<file path="src/rtl/alu_req_master.sv">
`default_nettype none
// ============================================================================
// Module  : alu_req_master
// Brief   : Buffers ALU commands, issues them over valid/ready, tags returns
//           with their opcode and presents results downstream.
//           Optional macro ALU_REQ_MASTER_STATS_EN adds issue/done/stall counters.
// Revision: 1.0 - initial release
// ============================================================================
module alu_req_master #(
  parameter int WIDTH     = 8,
  parameter int OUT_WIDTH = WIDTH + 3,
  parameter int CMD_DEPTH = 4,
  parameter int MAX_OUTST = 4
) (
  input  logic                 i_CLK,
  input  logic                 i_RST,
  input  logic                 i_cmd_valid,
  output logic                 o_cmd_ready,
  input  logic [WIDTH-1:0]     i_cmd_arg0,
  input  logic [WIDTH-1:0]     i_cmd_arg1,
  input  logic [1:0]           i_cmd_oper,
  input  logic                 i_flush,
  output logic [WIDTH-1:0]     o_alu_arg0,
  output logic [WIDTH-1:0]     o_alu_arg1,
  output logic [1:0]           o_alu_oper,
  output logic                 o_alu_VALID,
  input  logic                 i_alu_READY,
  input  logic                 i_alu_VALID,
  output logic                 o_alu_READY,
  input  logic [OUT_WIDTH-1:0] i_alu_Y,
  output logic                 o_res_valid,
  input  logic                 i_res_ready,
  output logic [OUT_WIDTH-1:0] o_res_Y,
  output logic [1:0]           o_res_oper,
  output logic [3:0]           o_outst,
  output logic                 o_busy
`ifdef ALU_REQ_MASTER_STATS_EN
  ,
  output logic [15:0]          o_stat_issued,
  output logic [15:0]          o_stat_done,
  output logic [15:0]          o_stat_stall
`endif
);

  localparam int          AW          = $clog2(CMD_DEPTH);
  localparam logic [AW-1:0] C_PTR_ONE = AW'(1);
  localparam logic [AW:0]   C_CNT_ONE = (AW+1)'(1);
  localparam logic [AW:0]   C_CMD_FULL = (AW+1)'(CMD_DEPTH);
  localparam logic [3:0]  C_MAX_OUTST = 4'(MAX_OUTST);
  localparam logic [3:0]  C_TAG_LAST  = 4'(MAX_OUTST - 1);

  typedef enum logic [1:0] {
    S_IDLE  = 2'd0,
    S_RUN   = 2'd1,
    S_FLUSH = 2'd2
  } state_t;

  state_t               r_state;
  logic [WIDTH-1:0]     r_arg0_mem [CMD_DEPTH];
  logic [WIDTH-1:0]     r_arg1_mem [CMD_DEPTH];
  logic [1:0]           r_oper_mem [CMD_DEPTH];
  logic [AW-1:0]        r_wr_ptr;
  logic [AW-1:0]        r_rd_ptr;
  logic [AW:0]          r_cmd_cnt;
  logic [1:0]           r_tag_mem  [16];
  logic [3:0]           r_tag_wr;
  logic [3:0]           r_tag_rd;
  logic [3:0]           r_outst;
  logic                 r_res_valid;
  logic [OUT_WIDTH-1:0] r_res_y;
  logic [1:0]           r_res_oper;

  logic       w_empty;
  logic       w_full;
  logic       w_push;
  logic       w_issue;
  logic       w_ret;
  logic [3:0] w_tag_wr_nxt;
  logic [3:0] w_tag_rd_nxt;

  assign w_empty = (r_cmd_cnt == '0);
  assign w_full  = (r_cmd_cnt == C_CMD_FULL);

  assign o_cmd_ready = !i_RST && !w_full && (r_state != S_FLUSH);
  // Issue is allowed in FLUSH as well so buffered commands drain out.
  assign o_alu_VALID = !w_empty && (r_outst < C_MAX_OUTST) && (r_state != S_IDLE);
  assign o_alu_arg0  = w_empty ? '0 : r_arg0_mem[r_rd_ptr];
  assign o_alu_arg1  = w_empty ? '0 : r_arg1_mem[r_rd_ptr];
  assign o_alu_oper  = w_empty ? '0 : r_oper_mem[r_rd_ptr];
  assign o_alu_READY = !r_res_valid || i_res_ready;

  assign w_push  = i_cmd_valid && o_cmd_ready;
  assign w_issue = o_alu_VALID && i_alu_READY;
  // A return with nothing in flight is a protocol error and is dropped.
  assign w_ret   = i_alu_VALID && o_alu_READY && (r_outst != 4'd0);

  assign w_tag_wr_nxt = (r_tag_wr == C_TAG_LAST) ? 4'd0 : r_tag_wr + 4'd1;
  assign w_tag_rd_nxt = (r_tag_rd == C_TAG_LAST) ? 4'd0 : r_tag_rd + 4'd1;

  assign o_res_valid = r_res_valid;
  assign o_res_Y     = r_res_y;
  assign o_res_oper  = r_res_oper;
  assign o_outst     = r_outst;
  assign o_busy      = (r_state != S_IDLE) || !w_empty || (r_outst != 4'd0) || r_res_valid;

  always_ff @(posedge i_CLK) begin
    if (w_push) begin
      r_arg0_mem[r_wr_ptr] <= i_cmd_arg0;
      r_arg1_mem[r_wr_ptr] <= i_cmd_arg1;
      r_oper_mem[r_wr_ptr] <= i_cmd_oper;
    end
    if (w_issue) begin
      r_tag_mem[r_tag_wr] <= r_oper_mem[r_rd_ptr];
    end
  end

  always_ff @(posedge i_CLK) begin
    if (i_RST) begin
      r_state     <= S_IDLE;
      r_wr_ptr    <= '0;
      r_rd_ptr    <= '0;
      r_cmd_cnt   <= '0;
      r_tag_wr    <= '0;
      r_tag_rd    <= '0;
      r_outst     <= '0;
      r_res_valid <= 1'b0;
      r_res_y     <= '0;
      r_res_oper  <= '0;
    end else begin
      if (w_push) r_wr_ptr <= r_wr_ptr + C_PTR_ONE;
      if (w_issue) begin
        r_rd_ptr <= r_rd_ptr + C_PTR_ONE;
        r_tag_wr <= w_tag_wr_nxt;
      end
      case ({w_push, w_issue})
        2'b10:   r_cmd_cnt <= r_cmd_cnt + C_CNT_ONE;
        2'b01:   r_cmd_cnt <= r_cmd_cnt - C_CNT_ONE;
        default: ;
      endcase
      case ({w_issue, w_ret})
        2'b10:   r_outst <= r_outst + 4'd1;
        2'b01:   r_outst <= r_outst - 4'd1;
        default: ;
      endcase
      if (w_ret) begin
        r_res_valid <= 1'b1;
        r_res_y     <= i_alu_Y;
        r_res_oper  <= r_tag_mem[r_tag_rd];
        r_tag_rd    <= w_tag_rd_nxt;
      end else if (i_res_ready) begin
        r_res_valid <= 1'b0;
      end
      case (r_state)
        // Looking at the push lets a fresh command issue on the next cycle.
        S_IDLE:  if (!w_empty || w_push) r_state <= S_RUN;
        S_RUN: begin
          if (i_flush) r_state <= S_FLUSH;
          else if (w_empty && !w_push && (r_outst == 4'd0)) r_state <= S_IDLE;
        end
        S_FLUSH: if (w_empty && (r_outst == 4'd0) && !r_res_valid) r_state <= S_IDLE;
        default: r_state <= S_IDLE;
      endcase
    end
  end

`ifdef ALU_REQ_MASTER_STATS_EN
  always_ff @(posedge i_CLK) begin
    if (i_RST) begin
      o_stat_issued <= '0;
      o_stat_done   <= '0;
      o_stat_stall  <= '0;
    end else begin
      if (w_issue && (o_stat_issued != 16'hFFFF)) o_stat_issued <= o_stat_issued + 16'd1;
      if (w_ret && (o_stat_done != 16'hFFFF)) o_stat_done <= o_stat_done + 16'd1;
      if (o_alu_VALID && !i_alu_READY && (o_stat_stall != 16'hFFFF))
        o_stat_stall <= o_stat_stall + 16'd1;
    end
  end
`else
  // Statistics counters are not built in this configuration.
`endif

endmodule
`default_nettype wire

</file>
<file path="config.mk">
export PLATFORM = ihp-sg13g2
export DESIGN_NAME = alu_req_master
export DESIGN_NICKNAME = d
export VERILOG_FILES = /design/src/rtl/alu_req_master.sv
export SDC_FILE = /design/constraint.sdc
export NUM_CORES = 1
export LEC_CHECK = 0
export ABC_AREA = 0
export CORE_MARGIN = 22
export CORE_UTILIZATION = 62
export DETAILED_ROUTE_END_ITERATION = 16
export DONT_BUFFER_PORTS = 1
export PLACE_DENSITY = 0.82
export REMOVE_ABC_BUFFERS = 1
export SETUP_SLACK_MARGIN = 0.1
export SYNTH_ARGS = -nofsm -noshare
export SYNTH_HDL_FRONTEND = slang
export SYNTH_SLANG_ARGS = --single-unit
</file>
<file path="constraint.sdc">
create_clock -name i_CLK -period 1.6 [get_ports i_CLK]
set_input_delay 0.32 -clock i_CLK [delete_from_list [all_inputs] [get_ports i_CLK]]
set_output_delay 0.32 -clock i_CLK [all_outputs]
set_load 0.05 [all_outputs]
</file>
==> qor.csv, run 1 <==
metric,value,unit
fin_cells,740,
end_kind,primary output,
ys_seq_area_share,57.4,%
syn_inst,506,
power-per-cell-area,800,mW/mm2
max_slew_margin,86.6,%
grt_setup_unrepaired,true,
synth_flop_cell,dfrbpq_1,
drive_gt1_share,13.6,%
run_status,"finished, violations left",
min_path_cells,1,
grt_use_total,9.26,%
fin_crit_sh,95.5,%
htreeDepth,5,
drv_cap,0,
ant_nets,0,
peakVddDrop,14.2,mV
core,0.0189,mm2
path_class,reg2out,
initial_utilization,63.5,%
yosys.area.top_type,dfrbpq_1,
grt_pass1_wl,34900,um
drc_errors,0,
synth_common_cells,"dfrbpq_1, mux2_1, nand2_1",
ys_ff_latch,141,
wl_per_cell,31.0,um
clk_pin_slew_worst_paths,0.03,ns
tap_cells,0,
gp_congestion,0.531,
clock_latency,0.37,ns
vias,4492,
placed_cell_area,0.0132,mm2
ios,76,
port_buffers,0,
finalHoldViolCount,0,
synthDistinctLibCells,33,
violations,max-fanout violations,
dp_hpwl,15200,um
synth_area_leaders,"dfrbpq_1, mux2_1, mux4_1",
synthMostInstantiatedCell,dfrbpq_1,
fin_crit,1.53,ns
p_leak,366,nW
syn_area_per_cell,23.8,um2
ys.warnings.count,1,
overflow,0,
cp-start-kind,flip-flop,
cts_buffers,49,
cp.required,1.28,ns
arrival,1.21,ns
syn_to_final_growth,26.2,%
routed_wl,23000,um
antenna_found_initial,0,
clock.fmax,655,MHz
finalPower,0.0121,W
root_buffer,buf_8,
die_h,183,um
drt_first_pass_iters,4,
die_area,0.0336,mm2
holdCritPathClass,in2reg,
reg2regPathDepth,8,
grt_pass1_vias,4660,
nets,765,
maxSlewViolCount,0,
grt_max_degree,39,
cts_tree,built,
clock-sinks,141,
core.rowCount,36,
setup_violations,0,
netlist_area,0.0120,mm2
cts.path.max_buffers,3,
placedCellCount,658,
worst-path-max-fanout,6,
clock_skew,0.00891,ns
dr.first_iter.drc_count,225,
finish.utilization,80.2,%
synth_top_area_share,57.4,%
n_antenna_cell,0,
fin_area,0.0152,mm2
drv_fanout,1,
viasPerCell,6.07,
worstMarginPinSlew,0.337,ns
die_x,183,um
-- worst paths after layout --
| kind | startpoint | to | slack [ns] |
|---|---|---|---|
| setup / recovery | r_cmd_cnt[2]$_SDFFE_PP0P_ | o_busy | 0.07 |
| hold / removal | i_RST | o_res_Y[8]$_SDFFE_PP0P_ | 0.02 |
| setup reg to reg | r_cmd_cnt[0]$_SDFFE_PP0P_ | r_arg0_mem[1][5]$_DFFE_PP_ | 0.17 |
| hold reg to reg | o_outst[3]$_SDFFE_PP0P_ | o_outst[3]$_SDFFE_PP0P_ | 0.31 |
-- cell type report --
type                    instances  area (um2)
clock buffers                  49        1500
clock inverters                13        70.8
tie cells                     141        1020
flip-flops and latches        141        6920
inverters                       6        32.7
repair buffers                 73         982
fillers                       650        3750
multi-input cells             317        4660
-- placed cells by master, fill, tap and decap left out, drive strengths merged, types with 4 or more instances in the layout --
master    n
tiehi   141
dfrbpq  141
buf     122
mux2    110
nand2    35
nor2     31
mux4     25
a21oi    21
and2     21
inv      19
nor3      9
nand2b    8
nand3     7
xnor2     7
o21ai     5
or2       5
and4      4
nand3b    4
nand4     4
nor2b     4
or3       4
-- worst max-delay path: stages, from the launching register on --
cell and delay (ns):
dfrbpq_2 0.18, or3_2 0.19, buf_8 0.10, or3_1 0.15
or2_2 0.22
-- stage by stage --
stage               setup WS (ns)  setup TNS (ns)  hold slack, ns
finish                     0.0723               0          0.0152
global route              0.00871               0         0.00657
CTS                        0.0766               0          0.0130
detailed placement          0.123               0           0.306
global placement            0.154               0           0.290
floorplan                  -0.132           -6.70           0.298
-- power breakdown --
part | switching (W) | total, W | internal [W]
clock network | 0.00131 | 0.00429 | 0.00298
logic | 0.000915 | 0.00178 | 0.000860
registers | 0.000442 | 0.00608 | 0.00564
-- registers in the layout, summed over array words and instances (netlist names), 2 cells and up, named ones only --
name	count
o_outst	4
o_res_Y	11
o_res_oper	2
r_arg0_mem	32
r_arg1_mem	32
r_cmd_cnt	3
r_oper_mem	8
r_rd_ptr	2
r_state	2
r_tag_mem	32
r_tag_rd	4
r_tag_wr	4
r_wr_ptr	2
-- routing by layer --
layer / vias to the layer above / part of all wire, % / global-route usage (%) / wire, um
Metal3: 113 / 39 / 12.5 / 8960
Metal5: - / 0.0087 / 0 / 2
Metal4: 2 / 2.6 / 0.0403 / 587
Metal1: 2251 / - / - / -
Metal2: 2126 / 58 / 26.1 / 13400
-- logic make-up (layout without fill, tap and decap cells) --
kind of cell / after synthesis / after routing / share of synthesized area [%]
AOI/OAI and AO/OA: 31 / 31 / 2.52
xor gates and xnor gates: 10 / 10 / 1.21
buffers and inverters: 47 / 141 / 4.01
DFF: 141 / 141 / 57.4
muxes: 135 / 135 / 24.5
other: 1 / 141 / 0.0603
and+or+nand+nor: 141 / 141 / 10.3
-- repair_timing --
item,4_1_cts,5_1_grt
resized for setup,26,13
hold buffers,0,0
cloned,0,0
setup buffers,9,11
endpoints found under the setup margin,20,99
pin swaps,5,7
Power figures use the tool's default switching activity.
==> run 2, diff against run 1 <==
--- a/config.mk
+++ b/config.mk
@@ -9,6 +9,5 @@
 export CORE_MARGIN = 22
-export CORE_UTILIZATION = 62
+export CORE_UTILIZATION = 45
 export DETAILED_ROUTE_END_ITERATION = 16
 export DONT_BUFFER_PORTS = 1
-export PLACE_DENSITY = 0.82
 export REMOVE_ABC_BUFFERS = 1
==> constraint.sdc (replaced) <==
create_clock -name i_CLK -period 1.6 [get_ports i_CLK]
set_input_delay 0.16 -clock i_CLK [delete_from_list [all_inputs] [get_ports i_CLK]]
set_output_delay 0.16 -clock i_CLK [all_outputs]
set_load 0.05 [all_outputs]
==> run 2 against run 1 <==
Against the previous run:
- the flow still finishes with violations (max-fanout violations)
- worst setup slack improved by 0.088 ns
- via count fell by 6.3%
- routed wire length fell by 12%
- clock power down 1%
- combinational power down 3%
- sequential cell count did not move
- utilization shrank 22 points
- sequential share of layout area down 0.65 points
- non-clock buffer count up 18
- critical path depth unchanged
- first-iteration DRC count shrank 38%
- critical endpoint unchanged
- largest power group unchanged
==> qor.csv, run 2 (same netlist as run 1, synthesis figures left out) <==
metric,value,unit
arrival,1.28,ns
path_cells,or3_2 > buf_8 > or3_1 > or2_2,
fin_crit_sh,90.0,%
final_common_cell,tiehi,
clk_pin_slew_worst_paths,0.02,ns
max_slew_margin,88.0,%
clock-sinks,141,
die_x,208,um
cts.path.max_buffers,3,
dp_hpwl,14800,um
clock.fmax,695,MHz
drv_cap,0,
wl_metal4,177,um
mostFrequentLayoutCells,"tiehi, dfrbpq_1, mux2_1",
grt_pass1_wl,31700,um
pre_cts_ws,0.119,ns
drv_fanout,1,
initial_utilization,45.4,%
clock_latency,0.37,ns
metal3_length,8810,um
peakVddDrop,17.5,mV
grt_use_total,6.51,%
reg2regPathDepth,7,
grt_setup_unrepaired,true,
grt_pass1_vias,4603,
cp_num_buf_inv,1,
clock_skew,0.00609,ns
cts_buffers,49,
cp.required,1.44,ns
cp-start-kind,flip-flop,
overflow,0,
drc_errors,0,
drt_first_pass_iters,4,
syn_to_final_growth,28.0,%
core.rowCount,43,
port_buffers,0,
ant_nets,0,
gp_congestion,0.531,
setup_tns,0,ns
p_leak,817,nW
htreeDepth,5,
holdCritPathClass,in2reg,
maxSlewViolCount,0,
core,0.0265,mm2
worst-path-max-fanout,8,
dr.first_iter.drc_count,139,
n_antenna_cell,0,
ios,76,
die_area,0.0431,mm2
setup_violations,0,
seqCellArea,0.00692,mm2
crit_family,simple AND/OR/NAND/NOR gates,
viasPerCell,5.56,
nets,783,
routed_wl,20300,um
vias,4211,
cp.depth,4,
wl_per_cell,26.8,um
run_status,"finished, violations left",
antenna_found_initial,0,
violations,max-fanout violations,
drive_gt1_share,11.5,%
worstMarginPinSlew,0.302,ns
finalHoldViolCount,0,
path_class,reg2out,
whs,0.0260,ns
die_h,208,um
grt_max_degree,35,
critPathMaxStageDelay,0.22,ns
num-fill-cells,1298,
min_path_cells,2,
tap_cells,0,
largestRegisters,"r_arg0_mem: 32 flops, r_arg1_mem: 32 flops, r_tag_mem: 32 flops",
worst_slack,0.161,ns
drt-metal2-wl,11300,um
root_buffer,buf_8,
crit_slowest_cell,or2_2,
finish.utilization,58.1,%
fin_crit,1.44,ns
multi_input_area,0.00465,mm2
cts_tree,built,
power-per-cell-area,778,mW/mm2
end_kind,primary output,
-- run 2: cell types whose count changed in the layout (fill, tap and decap cells not counted), moves of 2 or more --
| cell | previous run | this run |
|---|---|---|
| buf_16 | 19 | 16 |
| buf_2 | 6 | 8 |
| and2_1 | 13 | 16 |
| buf_4 | 9 | 6 |
| buf_8 | 49 | 44 |
| dlygate4sd3_1 | 0 | 34 |
| and2_2 | 8 | 5 |
| buf_1 | 39 | 32 |
-- run 2: metrics by stage --
| stage | power, W | cells | instance area (um2) |
|---|---|---|---|
| floorplan | 0.00718 | 605 | 12600 |
| global placement | 0.00760 | 653 | 13100 |
| detailed placement | 0.00765 | 653 | 13100 |
| CTS | 0.0120 | 750 | 15300 |
| global route | 0.0124 | 758 | 15400 |
| finish | 0.0120 | 758 | 15400 |
-- run 2: worst register-to-register path, stage by stage (launching register included) --
cell and delay, ns:
dfrbpq_1 0.21, inv_1 0.08, a221oi_1 0.21, buf_1 0.20, nand3b_1 0.15, buf_2 0.12
buf_2 0.15, mux2_1 0.16
-- run 2: final timing paths --
kind | startpoint | endpoint | slack (ns)
max | r_cmd_cnt[0]$_SDFFE_PP0P_ | o_busy | 0.16
max reg2reg | r_state[0]$_SDFFE_PP0P_ | r_arg0_mem[2][6]$_DFFE_PP_ | 0.19
min | i_res_ready | o_res_valid$_SDFFE_PP0P_ | 0.03
min reg2reg | r_arg0_mem[0][3]$_DFFE_PP_ | r_arg0_mem[0][3]$_DFFE_PP_ | 0.31
-- run 2: per-layer routing --
layer   vias to the layer above  GRT usage, %  part of all wire (%)
Metal4                        0             0                  0.87
Metal2                     1899          16.4                    56
Metal5                        -             0                     0
Metal1                     2279             -                     -
Metal3                       33          10.3                    43
-- run 2: repair_timing --
action                                 CTS  global route
hold buffers                            34             0
setup endpoints to repair               17            54
pin swaps                                1             4
setup buffers                            1             2
resized for setup                       17            11
endpoints found under the hold margin  108             0
-- run 2: final cells by class --
| type | instances | share of cell area, % |
|---|---|---|
| Clock buffer | 49 | 9.76 |
| Multi-Input combinational cell | 317 | 30.2 |
| Tie cell | 141 | 6.64 |
| Clock inverter | 13 | 0.459 |
| Inverter | 6 | 0.212 |
| Sequential cell | 141 | 44.9 |
| Timing Repair Buffer | 91 | 7.83 |
-- run 2: power by group --
| part | switching, W | total (W) | internal (W) |
|---|---|---|---|
| Clock | 0.00125 | 0.00423 | 0.00298 |
| Sequential | 0.000380 | 0.00601 | 0.00563 |
| Combinational | 0.000890 | 0.00173 | 0.000844 |
==> run 3, diff against run 2 <==
- ABC_AREA: 0 -> 1
==> run 3 against run 2 <==
Against the previous run:
- the run still ends with max-fanout violations unresolved
- critical path depth up 2
- combinational power up 60%
- largest power group unchanged
- synthesized cell count up 54%
- first-iteration DRC count up 29%
- synthesized area up 3.1%
- clock power about the same
- worst setup slack worse by 0.0072 ns
==> qor.csv, run 3 <==
metric,value,unit
hp-start,i_cmd_valid,
p_switching,0.00340,W
path_class,reg2out,
yosys.area.top_type,dfrbpq_1,
seqCellArea,0.00691,mm2
vias,5593,
ys_ff_latch,141,
switching_share,25.5,%
p_clk_share,31.9,%
htreeDepth,5,
min_path_cells,4,
die_h,210,um
synth_top_area_share,55.6,%
gp_congestion,0.512,
clk_pin_slew_worst_paths,0.03,ns
clock_latency,0.37,ns
top_layer_used,Metal4,
max_slew_margin,86.5,%
peakVddDrop,21.4,mV
fin_crit,1.45,ns
fin_crit_sh,90.4,%
critPathMaxStageDelay,0.21,ns
fin_area,0.0161,mm2
finalHoldViolCount,0,
cp_num_buf_inv,3,
drt_first_pass_iters,4,
core,0.0269,mm2
path_cells,inv_2 > buf_2 > a21oi_1 > o21ai_1 > a21oi_1 > buf_8,
routed_wl,22600,um
syn_inst,781,
pwr-share-comb,20.7,%
arrival,1.29,ns
worst-path-max-fanout,8,
clock-sinks,141,
cts.path.max_buffers,3,
grt_pass1_wl,36600,um
overflow,0,
grt_pass1_vias,5972,
drc_errors,0,
multi_input_area,0.00459,mm2
ios,76,
r2r_slack,0.25,ns
core.rowCount,43,
cp-start-kind,flip-flop,
setup_violations,0,
violations,max-fanout violations,
syn_area_per_cell,15.9,um2
grt_max_degree,17,
num-fill-cells,1448,
cp.required,1.44,ns
tap_cells,0,
holdCritPathClass,in2reg,
die_area,0.0441,mm2
drt-metal2-wl,11900,um
wl_metal4,61,um
wl_per_cell,21.2,um
ys.warnings.count,1,
run_status,"finished, violations left",
final_common_cell,o21ai_1,
r2r-start,r_cmd_cnt[0]$_SDFFE_PP0P_,
mostFrequentLayoutCells,"o21ai_1, nand2_1, tiehi",
clock.fmax,691,MHz
die_x,210,um
grt_setup_unrepaired,true,
synthDistinctLibCells,28,
crit_family,buffers and inverters,
whs,0.0303,ns
dp_hpwl,16500,um
syn_to_final_growth,29.8,%
worstMarginPinSlew,0.338,ns
ys_seq_area_share,55.6,%
synth_flop_cell,dfrbpq_1,
ant_nets,0,
reg2regPathDepth,7,
root_buffer,buf_8,
synth_area_leaders,"dfrbpq_1, o21ai_1, nand2_1",
min_to,r_wr_ptr[0]$_SDFFE_PP0P_,
crit_top_cell,a21oi_1,
synthMostInstantiatedCell,o21ai_1,
grt_use_total,7.00,%
drive_gt1_share,11.7,%
end_kind,primary output,
nets,1093,
netlist_area,0.0124,mm2
power-per-cell-area,829,mW/mm2
port_buffers,0,
setup_tns,0,ns
fin_cells,1068,
synth_common_cells,"o21ai_1, nand2_1, dfrbpq_1",
p_leak,777,nW
drv_cap,0,
placed_cell_area,0.0138,mm2
dr.first_iter.drc_count,180,
metal3_length,10700,um
placedCellCount,968,
largestRegisters,"r_arg0_mem: 32 flops, r_arg1_mem: 32 flops, r_tag_mem: 32 flops",
maxSlewViolCount,0,
seq_power_share,47.3,%
drv_fanout,1,
initial_utilization,46.1,%
viasPerCell,5.24,
cts_tree,built,
n_antenna_cell,0,
clock_skew,0.00664,ns
crit_slowest_cell,dfrbpq_1,
internal_power,0.00995,W
antenna_found_initial,0,
r2r_end,r_oper_mem[1][1]$_DFFE_PP_,
cts_buffers,49,
-- run 3: cell families after synthesis --
logic type / Yosys count / share of synthesized area (%)
AOI/OAI and AO/OA: 225 / 16.8
xor gates and xnor gates: 4 / 0.468
buffers and inverters: 117 / 7.65
DFF: 141 / 55.6
other: 1 / 0.0585
and+or+nand+nor: 293 / 19.4
-- run 3: power groups by stage --
stage	Sequential [W]	Combinational, W	Clock, W
final	0.00632	0.00277	0.00426
after global routing	0.00638	0.00306	0.00448
after CTS	0.00633	0.00272	0.00431
after detailed placement	0.00636	0.00263	0
after global placement	0.00635	0.00259	0
after floorplan	0.00637	0.00163	0
-- run 3: timing repair --
item | 4_1_cts | 5_1_grt
hold buffers | 32 | 0
hold endpoints to repair | 100 | 0
resized for setup | 16 | 19
setup endpoints to repair | 18 | 44
setup buffers | 0 | 4
pin swaps | 0 | 2
-- run 3: metal layers --
metal	up-vias	GRT usage, %
Metal5	-	0
Metal4	0	0
Metal3	19	12.0
Metal2	2462	16.4
Metal1	3112	-
-- run 3: how the worst max path moves through the flow --
stage	from	to	cells after the start
2_1_floorplan	r_cmd_cnt[0]$_SDFFE_PP0P_	r_arg0_mem[0][0]$_DFFE_PP_	6
3_3_place_gp	r_state[1]$_SDFFE_PP0P_	o_outst[3]$_SDFFE_PP0P_	7
3_5_place_dp	r_state[1]$_SDFFE_PP0P_	o_outst[3]$_SDFFE_PP0P_	12
4_1_cts	flip-flop	o_alu_oper[0]	6
5_1_grt	flip-flop	o_alu_arg0[0]	7
6_report	flip-flop	o_alu_arg0[2]	6
-- run 3: layout make-up --
cell class	instances	area share (%)
sequential	141	42.9
multi-input combinational	522	28.5
timing repair buffer	128	9.74
clock buffer	49	9.34
tie	141	6.35
inverter	74	2.71
clock inverter	13	0.439
-- run 3: worst register-to-register path, stage delays in order, from the launching register on --
cell      delay (ns)
dfrbpq_1        0.21
nor2_2          0.07
a221oi_1        0.19
nand2_2         0.15
nor2_2          0.14
nand2_2         0.16
buf_1           0.17
o21ai_1         0.12
-- run 3: through the flow --
stage | power, W | worst slack [ns] | utilization [%]
4_1_cts | 0.0134 | 0.104 | 59.3
3_5_place_dp | 0.00899 | 0.214 | 51.4
5_1_grt | 0.0139 | 0.0543 | 59.8
3_3_place_gp | 0.00895 | 0.257 | 51.4
2_1_floorplan | 0.00800 | -0.598 | -
6_report | 0.0133 | 0.153 | 59.8
